$ cat src/rtl/state_mem_pkg.sv
// rtl/state_mem_pkg.sv - shared types and default sizing for the FPU state-memory register bank
//
// Purpose : load-engine state encoding plus the default register/datapath geometry
//           used by the FPU top when instantiating state_reg_bank.
// Ports   : none (package).
package state_mem_pkg;

    typedef enum logic {
        LD_IDLE = 1'b0,
        LD_WAIT = 1'b1
    } ld_state_t;

    localparam int DEF_NUM_REGS = 16;
    localparam int DEF_DATA_W   = 32;
    localparam int DEF_NUM_SRC  = 6;
    localparam int DEF_NUM_RD   = 2;

endpackage

$ cat src/rtl/state_reg_bank_src_select_mux.sv
// rtl/state_reg_bank_src_select_mux.sv - per-register datapath source select
//
// Purpose : picks one of NUM_SRC datapath results for a single register.
//           An out-of-range select yields hold_data and drops valid_sel.
// Ports   : sel        in  SRC_W            source index
//           src_data   in  NUM_SRC*DATA_W   datapath results, source k at [k*DATA_W +: DATA_W]
//           hold_data  in  DATA_W           current register value
//           out_data   out DATA_W           selected source, or hold_data when sel is illegal
//           valid_sel  out 1                sel < NUM_SRC
module src_select_mux #(
    parameter int DATA_W  = 32,
    parameter int NUM_SRC = 6,
    localparam int SRC_W  = $clog2(NUM_SRC + 1)
) (
    input  logic [SRC_W-1:0]          sel,
    input  logic [NUM_SRC*DATA_W-1:0] src_data,
    input  logic [DATA_W-1:0]         hold_data,
    output logic [DATA_W-1:0]         out_data,
    output logic                      valid_sel
);

    // Decoded compare rather than a direct index so that an illegal select
    // never reads beyond the packed source vector.
    always_comb begin
        out_data  = hold_data;
        valid_sel = 1'b0;
        for (int k = 0; k < NUM_SRC; k++) begin
            if (sel == SRC_W'(k)) begin
                out_data  = src_data[k*DATA_W +: DATA_W];
                valid_sel = 1'b1;
            end
        end
    end

endmodule

$ cat src/rtl/state_reg_bank.sv
// rtl/state_reg_bank.sv - FPU state-memory register bank with per-register source select and SRAM load engine
//
// Purpose : NUM_REGS registers, each with its own write enable and source select,
//           a single-outstanding SRAM load engine with per-register busy tracking,
//           and NUM_RD combinational read ports.
// Macro   : STATE_MEM_BYPASS_EN - when defined, read ports forward the value being
//           written this cycle (datapath first, then a non-cancelled SRAM return).
// Ports   : clk, rst (sync, active high)
//           src_data, wr_en, wr_sel          datapath write side
//           ld_req, ld_dst, ld_ready         load request side
//           sram_valid, sram_data            load return side
//           rd_addr, rd_data                 read ports
//           busy, err_sel, err_waw           status
module state_reg_bank
    import state_mem_pkg::*;
#(
    parameter int NUM_REGS = DEF_NUM_REGS,
    parameter int DATA_W   = DEF_DATA_W,
    parameter int NUM_SRC  = DEF_NUM_SRC,
    parameter int NUM_RD   = DEF_NUM_RD,
    localparam int REG_W   = $clog2(NUM_REGS),
    localparam int SRC_W   = $clog2(NUM_SRC + 1)
) (
    input  logic                       clk,
    input  logic                       rst,
    input  logic [NUM_SRC*DATA_W-1:0]  src_data,
    input  logic [NUM_REGS-1:0]        wr_en,
    input  logic [NUM_REGS*SRC_W-1:0]  wr_sel,
    input  logic                       ld_req,
    input  logic [REG_W-1:0]           ld_dst,
    output logic                       ld_ready,
    input  logic                       sram_valid,
    input  logic [DATA_W-1:0]          sram_data,
    input  logic [NUM_RD*REG_W-1:0]    rd_addr,
    output logic [NUM_RD*DATA_W-1:0]   rd_data,
    output logic [NUM_REGS-1:0]        busy,
    output logic                       err_sel,
    output logic                       err_waw
);

    ld_state_t            state, state_nx;
    logic [REG_W-1:0]     dst_q;
    logic                 cancel_q;
    logic [NUM_REGS-1:0]  busy_q;
    logic                 err_sel_q, err_waw_q;
    logic [DATA_W-1:0]    regs   [NUM_REGS];
    logic [DATA_W-1:0]    dp_val [NUM_REGS];
    logic [DATA_W-1:0]    nx_val [NUM_REGS];
    logic [NUM_REGS-1:0]  valid_sel;
    logic [NUM_REGS-1:0]  dp_wr;
    logic [NUM_REGS-1:0]  wr_now;
    logic                 accept, ret, waw;

    for (genvar r = 0; r < NUM_REGS; r++) begin : g_mux
        src_select_mux #(
            .DATA_W  (DATA_W),
            .NUM_SRC (NUM_SRC)
        ) u_mux (
            .sel       (wr_sel[r*SRC_W +: SRC_W]),
            .src_data  (src_data),
            .hold_data (regs[r]),
            .out_data  (dp_val[r]),
            .valid_sel (valid_sel[r])
        );
    end

    assign dp_wr = wr_en & valid_sel;

    // Load engine next state and handshake strobes.
    always_comb begin
        accept   = (state == LD_IDLE) && ld_req;
        ret      = (state == LD_WAIT) && sram_valid;
        waw      = (state == LD_WAIT) && dp_wr[dst_q];
        state_nx = state;
        case (state)
            LD_IDLE: if (ld_req)     state_nx = LD_WAIT;
            LD_WAIT: if (sram_valid) state_nx = LD_IDLE;
            default:                 state_nx = LD_IDLE;
        endcase
    end

    // Per-register next value: datapath wins; an SRAM return lands only when
    // nothing cancelled it. Shared by the register update and the bypass path.
    always_comb begin
        for (int r = 0; r < NUM_REGS; r++) begin
            wr_now[r] = dp_wr[r];
            nx_val[r] = dp_val[r];
            if (!dp_wr[r] && ret && !cancel_q && (dst_q == REG_W'(r))) begin
                wr_now[r] = 1'b1;
                nx_val[r] = sram_data;
            end
        end
    end

    always_ff @(posedge clk) begin
        if (rst) state <= LD_IDLE;
        else     state <= state_nx;
    end

    always_ff @(posedge clk) begin
        if (rst) begin
            for (int r = 0; r < NUM_REGS; r++) regs[r] <= '0;
            busy_q    <= '0;
            dst_q     <= '0;
            cancel_q  <= 1'b0;
            err_sel_q <= 1'b0;
            err_waw_q <= 1'b0;
        end else begin
            for (int r = 0; r < NUM_REGS; r++) begin
                if (wr_now[r]) regs[r] <= nx_val[r];
            end
            if (accept) begin
                dst_q          <= ld_dst;
                cancel_q       <= 1'b0;
                busy_q[ld_dst] <= 1'b1;
            end else if (waw) begin
                cancel_q <= 1'b1;
            end
            // busy only clears on the return, even for a cancelled load.
            if (ret) busy_q[dst_q] <= 1'b0;
            err_sel_q <= |(wr_en & ~valid_sel);
            err_waw_q <= waw;
        end
    end

    always_comb begin
        rd_data = '0;
        for (int p = 0; p < NUM_RD; p++) begin
`ifdef STATE_MEM_BYPASS_EN
            rd_data[p*DATA_W +: DATA_W] = wr_now[rd_addr[p*REG_W +: REG_W]]
                                        ? nx_val[rd_addr[p*REG_W +: REG_W]]
                                        : regs[rd_addr[p*REG_W +: REG_W]];
`else
            rd_data[p*DATA_W +: DATA_W] = regs[rd_addr[p*REG_W +: REG_W]];
`endif
        end
    end

    assign ld_ready = (state == LD_IDLE);
    assign busy     = busy_q;
    assign err_sel  = err_sel_q;
    assign err_waw  = err_waw_q;

endmodule

$ cat config.mk
export PLATFORM = asap7
export DESIGN_NAME = state_reg_bank
export DESIGN_NICKNAME = d
export VERILOG_FILES = /design/src/rtl/state_mem_pkg.sv /design/src/rtl/state_reg_bank_src_select_mux.sv /design/src/rtl/state_reg_bank.sv
export SDC_FILE = /design/constraint.sdc
export NUM_CORES = 2
export LEC_CHECK = 0
export ABC_AREA = 1
export BUFFER_PORTS_ARGS = -buffer_cell BUFx2_ASAP7_75t_R
export CAP_MARGIN = 30
export CORE_MARGIN = 1
export CORE_UTILIZATION = 50
export CORNER = WC
export DETAILED_ROUTE_END_ITERATION = 8
export MAX_ROUTING_LAYER = M5
export PLACE_DENSITY = 0.78
export SKIP_CTS_REPAIR_TIMING = 1
export SLEW_MARGIN = 20
export SYNTH_ARGS = -nofsm -noshare
export SYNTH_HDL_FRONTEND = slang
export SYNTH_SLANG_ARGS = --single-unit
$ cat constraint.sdc
# times in ps, capacitances in fF
create_clock -name clk -period 470 [get_ports clk]
set_clock_uncertainty 15 [all_clocks]
set_input_delay 94 -clock clk [delete_from_list [all_inputs] [get_ports clk]]
set_output_delay 94 -clock clk [all_outputs]
set_load 5 [all_outputs]
==> summary.md <==
Along the worst path, the maximum fanout reaches 3. TritonCTS built the clock tree. The tools report the final worst-path setup slack as -93.0 ps. For this block, the routed nets add up to 49600 um of wire.

The share of synthesized area occupied by flip-flops and latches came out at 13.0%. The final-report hold violation count was 0. The number of different library cells used by synthesis comes to 36.

The pre-CTS setup slack is -87.0 ps. The total iterations of the first detailed-routing run came out at 5. The logs give 40800 um for the HPWL after detailed placement and 2390 um2 for the core area. The routed wirelength normalized by instance count came out at 4.18 um.

The ratio of cells with drive above 1 in the final layout was 28.8%. The horizontal die dimension was 51.0 um. The fraction of synthesized cell area taken by the top area cell type was 20.0%. The checks that failed: negative setup slack. Counting along the longest clock path gives a buffer depth of 3. The final cycle utilization of the critical path is 120%, and the weighted congestion at the end of routability-driven global placement is 0.865. Across the VDD grid, the largest voltage drop is 3.67 mV. The logs give 1 for the H-tree level count and 0 for the total congestion overflow after global routing.

The number of nets handed over by synthesis was 11300. STA classifies the critical path endpoint as an output pin. Entering global routing, the biggest net connects 46 pins.

The number of clock sinks is 536, and the final critical-path required period is 563 ps. Input and output buffers added on the ports amount to 386. Clock-pin slew was measured on the worst setup and hold paths at 25 ps. The tools report the max-slew headroom at the worst pin as 16.9%. In the post-synthesis netlist, the cell with the most instances is OAI21x1_ASAP7_75t_R. Data on the critical path is required at its endpoint by 361 ps. The ratio of total power to cell area came out at 3530 nW/um2.

The first routing iteration left 3172 violations. Utilization of the core after routing: 54.9%. By area the synthesized netlist is led by OAI21x1_ASAP7_75t_R, AOI21x1_ASAP7_75t_R, DFFHQNx1_ASAP7_75t_R, AO21x1_ASAP7_75t_R, OA21x2_ASAP7_75t_R. The net total in the final layout is 11700. The tools report the static leakage as 17.5 uW. Clock tree synthesis inserted a total of 29 buffers. The synthesized area is 1200 um2. The run gives 0 as the count of inserted antenna diode cells. Pin placement for this block handled 387 I/O pins. The kind of start point of the critical path was a register.

For the global-route usage over all layers, the log shows 28.0%. The count of pins over their slew limit was 0. The average size of a mapped cell is 0.109 um2, and the final-layout fill cell count is 11300. After detailed routing, the number of remaining DRC violations is 0. The first global-routing pass estimated 66700 um of wire. The register bit total from synthesis is 536.

The type of the worst setup path was reg -> out. The signed area change from the synthesized netlist to the final layout is 9.35%, and the die height is 51.0 um. The tools report the maximum clock rate as 1780 MHz.

The total via count after detailed routing was 118000; the post-synthesis async set-or-reset flop share was 0%. The cell count after synthesis is 11000. Antenna violation net count after detailed routing: 0.

The finished cells cover 1310 um2. Total power: 4630 uW. The library cell used as clock root buffer was BUFx16f_ASAP7_75t_R.

Worst hold path class: in -> reg. The warning count from the yosys run was 1. The tools report the floorplan row count as 181. The largest total area in the synthesized netlist belongs to OAI21x1_ASAP7_75t_R.

Across all hold checks on the routed design, the worst slack comes to 6.79 ps. Max-cap violations in this run came to 0. Ranked by instance count, the synthesized netlist is headed by OAI21x1_ASAP7_75t_R, AOI21x1_ASAP7_75t_R, BUFx2_ASAP7_75t_R, AO21x1_ASAP7_75t_R, NAND2x1_ASAP7_75t_R. Die area: 2600 um2. Among all flip-flop cells after synthesis, the most frequent one is DFFHQNx1_ASAP7_75t_R.

Once the floorplan was initialized, standard cells occupied 50.2% of the core. For the pin with the worst max-slew slack, the measured transition is 266 ps. The logs give 1270 um2 for the placed instance area and 128 ps for the clock latency at the later pin of the worst-skew pair. Via count of the first global-routing pass: 95300. Number of vias per cell after detailed routing: 9.94. Data arrives at the worst endpoint at 454 ps. Setup violations remaining at the end of the flow were counted as 576. Setup repair after global routing could not meet its margin everywhere. The run finished, with violations left.
[sequential cells by signal, summed over array words and instances, names as in the netlist]
register	flops
err_waw	1
busy	16
cancel_q	1
dst_q	4
state	1
regs	512
err_sel	1
[routing by layer]
| layer | routed length, um | vias up | share of wire [%] | track usage [%] |
|---|---|---|---|---|
| M6 | 0 | 0 | 0 | - |
| M1 | - | 38900 | - | - |
| M4 | 12400 | 1805 | 25 | 17.2 |
| M7 | 0 | - | 0 | - |
| M3 | 21400 | 15200 | 43 | 39.5 |
| M5 | 1990 | 0 | 4.0 | 3.86 |
| M2 | 13800 | 62200 | 28 | 45.4 |
[logic make-up (layout without fill, tap and decap cells)]
kind of cell	Yosys count	count (layout)	share of synthesized area, %
flip-flops	536	536	13.0
AO/OA/AOI/OAI	5795	5795	52.9
buffers and inverters	2063	2457	11.7
AND/OR/NAND/NOR	2631	2632	22.4
[final cells by class]
class / instances / area (um2) / area share, %
multi-input cells: 8427 / 907 / 69.1
repair buffers: 1747 / 189 / 14.4
flip-flops and latches: 536 / 156 / 11.9
inverters: 661 / 31.3 / 2.38
clock buffers: 41 / 14.4 / 1.10
well taps: 453 / 13.2 / 1.01
clock inverters: 8 / 1.33 / 0.101
[path summary, 6_finish.rpt]
kind                                           startpoint                         end  slack [ps]  depth (start not counted)
worst max-delay path            regs[15][9]$_SDFFCE_PP0P_                  rd_data[9]         -93                          6
worst min-delay path                        sram_data[28]  regs[15][28]$_SDFFCE_PP0P_           7                          3
worst max register to register           state$_SDFF_PP0_   regs[14][3]$_SDFFCE_PP0P_         -72                         10
worst min register to register  regs[0][29]$_SDFFCE_PN0P_   regs[0][29]$_SDFFCE_PN0P_          92                          3
[critical path, stage by stage, from the launching register on]
cell and delay (ps):
DFFHQNx1_ASAP7_75t_R 108, AO21x1_ASAP7_75t_R 44, AO21x1_ASAP7_75t_R 27, AND3x1_ASAP7_75t_R 41, NOR2x1_ASAP7_75t_R 18, AO22x2_ASAP7_75t_R 48
BUFx6f_ASAP7_75t_R 32
[power by group]
group,switching (uW),internal (uW),total [uW]
logic,1450,900,2360
clock network,396,551,947
registers,109,1210,1320
total,1950,2660,4630
[stage by stage]
stage	TNS (ps)	std cells
6_report	-27657	11900
3_3_place_gp	-18517	11700
5_1_grt	-27415	11900
2_1_floorplan	-486	11000
3_5_place_dp	-20377	11700
4_1_cts	-15548	11700
[placed cells by master (no fill, tap or decap), drive strengths merged, types with 10 or more instances in the layout]
cell and count:
DFFHQN 536, NAND2 959, AND3 459, AND2 243, BUF 1788, INV 667, NOR2 154, OA21 895
OAI21 2059, AO21 1075, AOI21 1624, OR4 10, OR2 129, OAI22 66, AO22 64, NOR3 512
OR3 162
Power figures use the tool's default switching activity.
